<file path="config.mk">
export PLATFORM = asap7
export DESIGN_NAME = uart_cmd_responder
export DESIGN_NICKNAME = d
export VERILOG_FILES = /design/src/rtl/uart_cmd_responder.sv
export SDC_FILE = /design/constraint.sdc
export NUM_CORES = 1
export LEC_CHECK = 0
export BUFFER_PORTS_ARGS = -buffer_cell BUFx2_ASAP7_75t_R
export CAP_MARGIN = 20
export CORE_ASPECT_RATIO = 0.6
export CORE_MARGIN = 1.5
export CORE_UTILIZATION = 50
export CORNER = BC
export DETAILED_ROUTE_END_ITERATION = 8
export PLACE_DENSITY = 0.77
export SYNTH_ARGS = -nofsm -noshare
export SYNTH_HDL_FRONTEND = slang
export SYNTH_SLANG_ARGS = --single-unit
</file>
<file path="constraint.sdc">
# times in ps, capacitances in fF
create_clock -name clk -period 290 [get_ports clk]
set_clock_uncertainty 15 [all_clocks]
set_input_delay 14.5 -clock clk [delete_from_list [all_inputs] [get_ports clk]]
set_output_delay 14.5 -clock clk [all_outputs]
set_load 0.5 [all_outputs]
</file>
<file path="src/rtl/uart_cmd_responder.sv">
// Serial command link: two 8N1 RX bytes -> 16-bit cmd/cmd_rdy; send_resp -> one 8N1 TX byte.
// Latency: cmd_rdy at low-byte stop mid-bit (+2 clk sync); TX start bit one clk after send_resp.
// Backpressure: none; send_resp while busy is dropped. Optional CMD_TIMEOUT_EN drops a stale high byte.
module uart_cmd_responder #(
   parameter int BAUD_DIV     = 5208,
   parameter int TIMEOUT_CLKS = 1_000_000
) (
   input  logic        clk,
   input  logic        rst_n,
   input  logic        RX,
   output logic        TX,
   input  logic        clr_cmd_rdy,
   output logic        cmd_rdy,
   output logic [15:0] cmd,
   input  logic        send_resp,
   input  logic [7:0]  resp,
   output logic        resp_sent,
   output logic        rx_err
);

   localparam int CW = $clog2(BAUD_DIV);
   localparam logic [CW-1:0] BIT_LAST  = CW'(BAUD_DIV - 1);
   localparam logic [CW-1:0] HALF_LAST = CW'(BAUD_DIV / 2 - 1);

   typedef enum logic [1:0] {RX_IDLE, RX_START, RX_DATA, RX_STOP} rx_state_t;
   typedef enum logic {WAIT_HI, WAIT_LO} byte_state_t;

   logic        rx_meta, rx_sync, rx_prev;
   rx_state_t   rx_state;
   logic [CW-1:0] rx_cnt;
   logic [2:0]  rx_bit;
   logic [7:0]  rx_shift;
   logic        rx_tick, rx_start, byte_rdy, frame_err, timeout;
   byte_state_t byte_state;

   logic        tx_busy;
   logic [8:0]  tx_frame;
   logic [CW-1:0] tx_cnt;
   logic [3:0]  tx_bit;

   // The start bit is re-checked half a bit in; every later sample lands mid-bit.
   assign rx_tick   = (rx_state == RX_START) ? (rx_cnt == HALF_LAST) : (rx_cnt == BIT_LAST);
   assign rx_start  = (rx_state == RX_IDLE) && rx_prev && !rx_sync;
   assign byte_rdy  = (rx_state == RX_STOP) && rx_tick && rx_sync;
   assign frame_err = (rx_state == RX_STOP) && rx_tick && !rx_sync;

   always_ff @(posedge clk or negedge rst_n) begin
      if (!rst_n) begin
         rx_meta  <= 1'b1;
         rx_sync  <= 1'b1;
         rx_prev  <= 1'b1;
         rx_state <= RX_IDLE;
         rx_cnt   <= '0;
         rx_bit   <= '0;
         rx_shift <= '0;
      end else begin
         rx_meta <= RX;
         rx_sync <= rx_meta;
         rx_prev <= rx_sync;
         if (rx_state == RX_IDLE)
            rx_cnt <= '0;
         else if (rx_tick)
            rx_cnt <= '0;
         else
            rx_cnt <= rx_cnt + 1'b1;
         case (rx_state)
            RX_IDLE: if (rx_start) rx_state <= RX_START;
            RX_START: begin
               if (rx_tick) begin
                  rx_state <= rx_sync ? RX_IDLE : RX_DATA;
                  rx_bit   <= '0;
               end
            end
            RX_DATA: begin
               if (rx_tick) begin
                  rx_shift <= {rx_sync, rx_shift[7:1]};
                  rx_bit   <= rx_bit + 1'b1;
                  if (rx_bit == 3'd7) rx_state <= RX_STOP;
               end
            end
            RX_STOP: if (rx_tick) rx_state <= RX_IDLE;
            default: rx_state <= RX_IDLE;
         endcase
      end
   end

`ifdef CMD_TIMEOUT_EN
   localparam int TW = $clog2(TIMEOUT_CLKS + 1);
   logic [TW-1:0] to_cnt;
   logic          to_run;

   // Only the idle gap between bytes is timed; any RX activity restarts it.
   assign to_run  = (byte_state == WAIT_LO) && (rx_state == RX_IDLE) && !rx_start;
   assign timeout = to_run && (to_cnt == TW'(TIMEOUT_CLKS - 1));

   always_ff @(posedge clk or negedge rst_n) begin
      if (!rst_n)
         to_cnt <= '0;
      else if (!to_run || timeout)
         to_cnt <= '0;
      else
         to_cnt <= to_cnt + 1'b1;
   end
`else
   assign timeout = 1'b0;
`endif

   always_ff @(posedge clk or negedge rst_n) begin
      if (!rst_n) begin
         byte_state <= WAIT_HI;
         cmd        <= '0;
         cmd_rdy    <= 1'b0;
         rx_err     <= 1'b0;
      end else begin
         rx_err <= frame_err | timeout;
         if (byte_rdy) begin
            if (byte_state == WAIT_HI) begin
               cmd[15:8]  <= rx_shift;
               cmd_rdy    <= 1'b0;
               byte_state <= WAIT_LO;
            end else begin
               cmd[7:0]   <= rx_shift;
               cmd_rdy    <= 1'b1;
               byte_state <= WAIT_HI;
            end
         end else begin
            if (clr_cmd_rdy) cmd_rdy <= 1'b0;
            if (timeout) byte_state <= WAIT_HI;
         end
      end
   end

   // tx_frame holds the bits still to go (data then stop); TX holds the current bit.
   always_ff @(posedge clk or negedge rst_n) begin
      if (!rst_n) begin
         TX        <= 1'b1;
         tx_busy   <= 1'b0;
         tx_frame  <= '1;
         tx_cnt    <= '0;
         tx_bit    <= '0;
         resp_sent <= 1'b0;
      end else if (!tx_busy) begin
         TX <= 1'b1;
         if (send_resp) begin
            TX        <= 1'b0;
            tx_busy   <= 1'b1;
            tx_frame  <= {1'b1, resp};
            tx_cnt    <= '0;
            tx_bit    <= '0;
            resp_sent <= 1'b0;
         end
      end else if (tx_cnt == BIT_LAST) begin
         tx_cnt <= '0;
         if (tx_bit == 4'd9) begin
            tx_busy   <= 1'b0;
            resp_sent <= 1'b1;
            TX        <= 1'b1;
         end else begin
            TX       <= tx_frame[0];
            tx_frame <= {1'b1, tx_frame[8:1]};
            tx_bit   <= tx_bit + 1'b1;
         end
      end else begin
         tx_cnt <= tx_cnt + 1'b1;
      end
   end

endmodule
</file>
==> impl_metrics.toml, run 1 <==
[finish]
number_of_nets_at_the_end_of_the_flow = 526
regArea_um2 = 28.81
multi_input_area_um2 = 22.54
final_layout_size_suffix_gt1_share_pct = 29.34
area_growth_pct = 20.23
layout_filler_cell_count = 543
antenna_cells_inserted = 0

[synthesis]
synth.ff_latch_count = 76
post_synth.cell_area_avg_um2 = 0.1503
syn-cell-area_um2 = 55.00
post_synth_inst_count = 366
biggest_area_consumer_among_synthesized_cells = "DFFASRHQNx1"
synth_warnings = 1
synthDistinctLibCells = 36
synth_area_leaders = "DFFASRHQNx1, AOI21x1, INVx1, AND2x2, NAND2x1"
synth_seq_area_share_pct = 52.39
yosysTopAreaCellShare_pct = 52.39

[setup_path]
path_max_fanout = 7
type_of_element_capturing_the_critical_path = "flip-flop"
r2r_slack_ps = 31
cp_data_arrival_time_ps = 277
r2r_end = "rx_cnt[12]"
worst_r2r_startpoint = "rx_cnt[2]"
cell_count_of_the_worst_reg_to_reg_path = 5
worstSetupStartpointType = "flip-flop"
critical_path_class = "flip-flop to flip-flop"
worstPathRequired_ps = 308

[clock_network]
latest_clock_arrival_within_the_worst_skew_pair_ps = 47
postCtsSetupRepairBufs = 0
clk_pin_slew_ps = 18
cts_tree = "built"
maximum_clock_insertion_buffer_count = 2
cts-buffers-inserted = 9
cts_root_buffer = "BUFx4"
clkSinkCount = 76
cts_htree_levels = 3

[sta]
final.hold.worst_slack_ps = 1.661
tightest_slew_ps = 107.1
timing.setup.tns_ps = 0
min_period_ps = 258.8
setup_repair_after_global_routing_missed_its_margin = "no"
slew_violations = 0
max_slew_margin_pct = 66.53
final-setup-viol-count = 0
final-hold-violation-count = 0
final.period_utilization_pct = 89.25
fmax_mhz = 3863

[place]
rd_place_congestion = 0.5732
portBuffers = 32
detailed_place_hpwl_um = 709.4

[die]
die_height_um = 11.12
std_cell_rows = 29
io-pin-count = 33
dieArea_um2 = 184.0
die_width_um = 16.54
fp.coreArea_um2 = 105.7
initial_utilization_pct = 52.03

[detailed_routing]
dr_wl_m4_um = 119
route.detailed.vias_per_inst = 6.738
drc = 0
antenna_left = 0
wl_m2_um = 423
drt_wl_total_um = 1008
m3WireLength_um = 452
avgRoutedWirePerCell_um = 1.750
detail_route.iter0.violations = 95
detailroute.via_count = 3881
drt_pass1_iterations = 3

[worst_hold_path]
hp-start = "resp[4]"
min_path_type = "primary input to flip-flop"
worstHoldPathCells = 5
worstHoldEndpoint = "tx_frame[4]"

[power]
netSwitchingPower_uw = 317.3
vdd_ir_drop_max_mv = 3.696
power.clock.fraction_pct = 30.2
cellInternalPower_uw = 536.6
power.combinational.fraction_pct = 25.3
leakagePower_uw = 0.03211
power_frac_seq_pct = 44.5
power_density_mw_per_mm2 = 12910
p_sw_share_pct = 37.16

[outcome]
status = "finished, final reports clean"

[job]
drv_cap = 0

[global_routing]
grt_pass1_wl_um = 1655
remaining_overflow_grt = 0
grt_pass1_vias = 3372
groute.usage.overall_pct = 6.848
grt_max_degree = 34
-- worst max path at each step --
stage               from    endpoint  cells after the start
2_1_floorplan  rx_cnt[2]  rx_cnt[12]                      6
3_3_place_gp   rx_cnt[2]  rx_cnt[12]                      5
3_5_place_dp   rx_cnt[2]  rx_cnt[12]                      5
4_1_cts        rx_cnt[2]  rx_cnt[12]                      5
5_1_grt        rx_cnt[2]  rx_cnt[12]                      5
6_report       rx_cnt[2]  rx_cnt[12]                      5
-- stage by stage --
step	total power [uW]	setup slack (ps)	area, um^2	utilization (%)	instances
after global routing	882.8	28.22	66.12	62.55	576
after CTS	855.6	33.83	66.05	62.48	575
final	853.9	31.16	66.12	62.55	576
after detailed placement	591.4	37.19	61.69	58.36	522
after floorplan	557.8	48.57	58.28	-	441
after global placement	586.5	42.73	61.69	58.36	522
-- power groups by stage --
stage	clock (uW)	combinational, uW	sequential [uW]
6_report	258	216	380
5_1_grt	271	227	384
4_1_cts	261	214	380
3_5_place_dp	0	204	388
3_3_place_gp	0	201	385
2_1_floorplan	0	182	376
-- cell type report --
class	instances	area share, %
clock inverters	3	0.3749
tie cells	76	5.028
well taps	58	2.558
inverters	59	3.903
repair buffers	74	8.335
multi-input cells	217	34.09
flip-flops and latches	76	43.57
clock buffers	13	2.139
-- cells in the mapped netlist, drive strengths merged --
cell type   n
XNOR2       2
OR4         7
AO221       2
NAND2      24
AO32        1
OA21       12
AND2       27
DFFASRHQN  76
AND3       18
BUF        13
OA211       4
NOR2        8
OA22        1
AO22        8
OAI22       1
OR2         7
OAI21      11
AOI21      25
AO21       23
OR3        14
AO211       2
AOI22       1
XOR2        1
INV        59
TIEHI       1
AND5        5
AND4        4
OR5         8
NOR3        1
-- kinds of logic (layout without fill, tap and decap cells) --
family	after synthesis	after routing	synth area share, %
compound gates	91	91	18.66
xor+xnor	3	3	0.9014
buf+inv	72	149	6.548
flops	76	76	52.39
other cells	1	76	0.07953
simple gates	123	123	21.42
-- repair_timing --
item,4_1_cts,5_1_grt
resized for setup,0,0
hold buffers,37,1
hold endpoints to repair,53,1
-- per-layer routing --
| metal | track usage, % | part of all wire [%] |
|---|---|---|
| M2 | 17.70 | 42 |
| M6 | 0 | 0 |
| M3 | 11.93 | 45 |
| M5 | 1.370 | 1.3 |
| M7 | 0 | 0 |
| M4 | 2.566 | 12 |
-- worst max-delay path, cell delays in order (launching register included) --
cell,delay (ps)
DFFASRHQNx1,58
OR4x2,43
OR4x1,45
OR5x1,50
OAI21x1,12
AND3x2,21
-- flip-flops by register name (all words and copies together), names as in the netlist, 2 cells and up --
signal,count
rx_bit,3
rx_shift,8
rx_state,2
tx_frame,8
tx_bit,4
tx_cnt,13
cmd,16
rx_cnt,13
-- cells in the final DEF (no fill, tap or decap), types with 9 or more instances in the layout --
cell type / synthesis / layout
AO21x1: 23 / 23
OA21x2: 12 / 12
TIEHIx1: 1 / 76
DFFASRHQNx1: 76 / 76
BUFx2: 12 / 72
BUFx4: 0 / 9
INVx1: 59 / 59
NAND2x1: 24 / 24
AND2x2: 27 / 27
AND3x1: 17 / 17
OAI21x1: 11 / 11
AOI21x1: 25 / 25
OR3x1: 11 / 11
(Power assumes the default switching activity.)
==> inputs of run 2 (changes only) <==
--- a/config.mk
+++ b/config.mk
@@ -12,7 +12,7 @@
 export CORE_UTILIZATION = 50
 export CORNER = BC
 export DETAILED_ROUTE_END_ITERATION = 8
-export PLACE_DENSITY = 0.77
+export PLACE_DENSITY = 0.76
 export SYNTH_ARGS = -nofsm -noshare
 export SYNTH_HDL_FRONTEND = slang
 export SYNTH_SLANG_ARGS = --single-unit
==> run 2 against run 1 <==
Compared with the run above: first-iteration DRC count increased by 5.3%; global-route usage shrank 0.080 points; register-to-register slack improved by 5 ps; combinational power is 4% lower; wire length fell by 1.1%; worst setup slack better by 5.1 ps; critical path type unchanged; critical endpoint is now cmd[13].
==> impl_metrics.toml, run 2 (synthesized netlist as in run 1, its figures left out) <==
[outcome]
status = "finished, final reports clean"

[setup_path]
cell_count_of_the_worst_reg_to_reg_path = 5
worst_path_most_repeated_cell = "OR5x1"
type_of_element_capturing_the_critical_path = "flip-flop"
worstPathRequired_ps = 308
worst_r2r_startpoint = "rx_cnt[4]"
worstSetupStartpointType = "flip-flop"
path_max_fanout = 10
cp_data_arrival_time_ps = 271
crit_chain = "OR2x2 > OR5x1 > OR5x1 > AND2x2 > AOI21x1"
critPathSlowestCell = "DFFASRHQNx1"
critical_path_class = "flip-flop to flip-flop"
r2r_slack_ps = 36
r2r_end = "cmd[13]"
worst_path_largest_cell_delay_ps = 60

[worst_hold_path]
worstHoldPathCells = 5
hp-start = "resp[0]"
worstHoldEndpoint = "tx_frame[0]"
min_path_type = "primary input to flip-flop"

[power]
power_density_mw_per_mm2 = 13060
power.total_uw = 865.2
power.combinational.fraction_pct = 24.0
netSwitchingPower_uw = 317.3
cellInternalPower_uw = 547.9
power.clock.fraction_pct = 31.5
power_frac_seq_pct = 44.5
leakagePower_uw = 0.03232
p_sw_share_pct = 36.67
vdd_ir_drop_max_mv = 4.512

[place]
rd_place_congestion = 0.5653
detailed_place_hpwl_um = 693.3
placed_cells_incl_taps = 521
placed_cell_area_um2 = 61.60
portBuffers = 32

[die]
die_height_um = 11.12
std_cell_rows = 29
die_width_um = 16.54
io-pin-count = 33
dieArea_um2 = 184.0
initial_utilization_pct = 52.03
fp.coreArea_um2 = 105.7

[sta]
final-hold-violation-count = 0
slew_violations = 0
min_period_ps = 253.7
max_slew_margin_pct = 68.33
timing.setup.tns_ps = 0
fmax_mhz = 3942
final.period_utilization_pct = 87.48
tightest_slew_ps = 101.3
final-setup-viol-count = 0
setup_repair_after_global_routing_missed_its_margin = "no"

[clock_network]
clkSinkCount = 76
cts_tree = "built"
maximum_clock_insertion_buffer_count = 2
latest_clock_arrival_within_the_worst_skew_pair_ps = 47
clk_pin_slew_ps = 18
postCtsSetupRepairBufs = 0
cts_root_buffer = "BUFx4"
cts.hold.buffers_added = 40
cts_htree_levels = 3
cts-buffers-inserted = 9
post_cts_resize_count = 0

[global_routing]
groute.usage.overall_pct = 6.768
remaining_overflow_grt = 0
grt_max_degree = 36
grt_pass1_wl_um = 1637
grt_pass1_vias = 3388

[finish]
layout.core_utilization_pct = 62.68
registers.top_by_ff_count = "cmd"
layout_top_registers = "cmd (16), rx_cnt (13), tx_cnt (13)"
final_layout_size_suffix_gt1_share_pct = 29.34
most_frequent_cells_in_the_layout = "DFFASRHQNx1, TIEHIx1, BUFx2"
largest_register_ff_count = 16
antenna_cells_inserted = 0
finalInstanceArea_um2 = 66.25
number_of_nets_at_the_end_of_the_flow = 527
layoutNonFillerInstCount = 576
area_growth_pct = 20.47

[job]
drv_cap = 0

[detailed_routing]
avgRoutedWirePerCell_um = 1.731
drt_pass1_iterations = 4
detailroute.via_count = 3848
antenna_left = 0
drc = 0
drt_wl_total_um = 997
detail_route.iter0.violations = 100
route.detailed.vias_per_inst = 6.681
-- run 2: changes by cell type in the layout (fill, tap and decap cells not counted) --
cell,delta
INVx4,+1
BUFx3,-1
BUFx12,+1
INVx5,-1
-- run 2: through the flow --
step           hold slack [ps]  setup slack, ps
6_report                 1.979            36.31
5_1_grt                 0.9622            31.37
4_1_cts                 0.6502            37.42
3_5_place_dp            0.6234            39.36
3_3_place_gp            0.5928            43.04
2_1_floorplan           -26.29            48.57
-- run 2: final cells by class --
class	instances	area [um^2]
timing repair buffer	75	5.570
tie	76	3.324
fill	547	39.45
sequential	76	28.81
clock buffer	12	1.502
clock inverter	3	0.2333
inverter	59	2.581
multi-input combinational	217	22.54
tap	58	1.691
-- run 2: routing by layer --
metal	global-route usage, %	wire [um]
M6	0	0
M3	11.58	453
M7	0	0
M4	2.691	107
M2	17.71	425
M5	1.235	11
-- run 2: worst max path at each step --
stage | startpoint | end
after CTS | rx_cnt[4] | cmd[13]
final | rx_cnt[4] | cmd[13]
after floorplan | rx_cnt[2] | rx_cnt[12]
after global placement | rx_cnt[4] | cmd[13]
after global routing | rx_cnt[4] | cmd[13]
after detailed placement | rx_cnt[2] | rx_cnt[12]
-- run 2: worst max-delay path: cells and delay by family (launching register included) --
kind	cells	cell delay [ps]
AOI/OAI and AO/OA	1	9
DFF	1	60
and+or+nand+nor	4	153
-- run 2: power by group through the flow --
stage / combinational (uW) / sequential [uW] / clock (uW)
2_1_floorplan: 182 / 376 / 0
3_3_place_gp: 194 / 390 / 0
3_5_place_dp: 197 / 392 / 0
4_1_cts: 207 / 385 / 275
5_1_grt: 217 / 389 / 289
6_report: 207 / 385 / 272
==> inputs of run 3 (changes only) <==
--- a/config.mk
+++ b/config.mk
@@ -7,12 +7,14 @@
 export LEC_CHECK = 0
 export BUFFER_PORTS_ARGS = -buffer_cell BUFx2_ASAP7_75t_R
 export CAP_MARGIN = 20
+export CELL_PAD_IN_SITES_DETAIL_PLACEMENT = 0
+export CELL_PAD_IN_SITES_GLOBAL_PLACEMENT = 1
 export CORE_ASPECT_RATIO = 0.6
 export CORE_MARGIN = 1.5
-export CORE_UTILIZATION = 50
+export CORE_UTILIZATION = 49
 export CORNER = BC
 export DETAILED_ROUTE_END_ITERATION = 8
-export PLACE_DENSITY = 0.76
+export PLACE_DENSITY = 0.87
 export SYNTH_ARGS = -nofsm -noshare
 export SYNTH_HDL_FRONTEND = slang
 export SYNTH_SLANG_ARGS = --single-unit
==> run 3 against run 2 <==
Compared with the run above: utilization fell by 0.87 points; first-iteration DRC count rose by 46%; power fell by 3.7%; register-to-register slack barely moved; clock-buffer cell count fell by 3; critical endpoint is now cmd[5]; largest power group unchanged.
==> impl_metrics.toml, run 3 (synthesized netlist as in run 1, its figures left out) <==
[sta]
final-hold-violation-count = 0
min_period_ps = 254.5
setup_repair_after_global_routing_missed_its_margin = "no"
timing.setup.tns_ps = 0
tightest_slew_ps = 103.3
setup_slack_ps = 35.51
final-setup-viol-count = 0
slew_violations = 0
final.period_utilization_pct = 87.75
max_slew_margin_pct = 67.73
fmax_mhz = 3930

[power]
vdd_ir_drop_max_mv = 4.131
power_density_mw_per_mm2 = 12600
leakagePower_uw = 0.03217

[die]
initial_utilization_pct = 51.41
fp.coreArea_um2 = 107.0
die_height_um = 11.21
std_cell_rows = 29
io-pin-count = 33
die_width_um = 16.68
dieArea_um2 = 186.9

[detailed_routing]
m3WireLength_um = 434
drt_wl_total_um = 995
avgRoutedWirePerCell_um = 1.721
drt_pass1_iterations = 2
route.detailed.vias_per_inst = 6.713
antenna_left = 0
detail_route.iter0.violations = 146
dr_wl_m4_um = 105
drc = 0
detailroute.via_count = 3880
wl_m2_um = 438

[clock_network]
cts-buffers-inserted = 9
cts_htree_levels = 3
cts.hold.buffers_added = 40
postCtsSetupRepairBufs = 0
latest_clock_arrival_within_the_worst_skew_pair_ps = 48
maximum_clock_insertion_buffer_count = 2
clk_pin_slew_ps = 20
cts_tree = "built"
cts_root_buffer = "BUFx4"
clkSinkCount = 76
post_cts_resize_count = 0

[finish]
antenna_cells_inserted = 0
most_frequent_cells_in_the_layout = "DFFASRHQNx1, TIEHIx1, BUFx2"
final_layout_size_suffix_gt1_share_pct = 29.62
largest_register_ff_count = 16
layout.core_utilization_pct = 61.81
layout_filler_cell_count = 554
registers.top_by_ff_count = "cmd"
layout_top_registers = "cmd (16), rx_cnt (13), tx_cnt (13)"
area_growth_pct = 20.23
number_of_nets_at_the_end_of_the_flow = 528

[global_routing]
grt_pass1_vias = 3513
grt_max_degree = 35
groute.usage.overall_pct = 6.852
grt_pass1_wl_um = 1684
remaining_overflow_grt = 0

[setup_path]
critPathLaunch = "rx_cnt[4]"
type_of_element_capturing_the_critical_path = "flip-flop"
critical_path_class = "flip-flop to flip-flop"
cp_data_arrival_time_ps = 274
worstPathRequired_ps = 309
path_max_fanout = 10
worstSetupStartpointType = "flip-flop"
worst_r2r_startpoint = "rx_cnt[4]"

[place]
detailed_place_hpwl_um = 699.8
rd_place_congestion = 0.5736
detailedPlace.worstSlack_ps = 39.50
portBuffers = 32

[worst_hold_path]
min_path_type = "primary input to flip-flop"
hp-start = "clr_cmd_rdy"

[outcome]
status = "finished, final reports clean"

[job]
drv_cap = 0
## run 3: cell count changes in the layout (fill, tap and decap cells not counted), sizes merged
cell  delta
BUF      -2
INV      +4
## run 3: cell type report
type | instances | area [um^2] | area share (%)
tap | 58 | 1.691 | 2.558
clock buffer | 9 | 0.9185 | 1.389
tie | 76 | 3.324 | 5.028
inverter | 59 | 2.581 | 3.903
clock inverter | 7 | 0.5978 | 0.9041
timing repair buffer | 76 | 5.657 | 8.556
multi-input combinational | 217 | 22.54 | 34.09
sequential | 76 | 28.81 | 43.57
## run 3: through the flow
| step | hold WS (ps) | area [um^2] | instances | power (uW) |
|---|---|---|---|---|
| after global routing | 2.031 | 66.12 | 578 | 863.6 |
| final | 2.555 | 66.12 | 578 | 833.3 |
| after detailed placement | 0.8665 | 61.69 | 522 | 589.9 |
| after global placement | 0.8277 | 61.69 | 522 | 587.2 |
| after floorplan | -26.29 | 58.28 | 441 | 557.8 |
| after CTS | 0.2861 | 66.12 | 578 | 835.1 |
## run 3: power by group
group	leakage, uW	internal (uW)	switching (uW)
sequential	0.00790	315	64.3
combinational	0.0231	101	113
clock	0.00113	89.5	151
total	0.0322	505	328
## run 3: final timing paths
check	end	slack [ps]	cells after the start
max	cmd[5]	36	5
min	cmd_rdy	3	6
max reg2reg	cmd[5]	36	5
min reg2reg	rx_sync	14	1
max in group asynchronous	cmd[11]	215	5
min in group asynchronous	tx_cnt[10]	4	5
## run 3: critical path: stages (launching register included)
cell and delay, ps:
DFFASRHQNx1 59, OR2x2 22, OR5x1 47, OR5x1 60
AND2x2 26, AOI21x1 9
## run 3: layer usage
metal | up-vias | share of wire [%] | track usage (%)
M1 | 1456 | - | -
M3 | 233 | 44 | 11.97
M5 | 0 | 1.6 | 1.543
M4 | 21 | 11 | 2.406
M2 | 2170 | 44 | 17.70
M7 | - | 0 | 0
M6 | 0 | 0 | 0
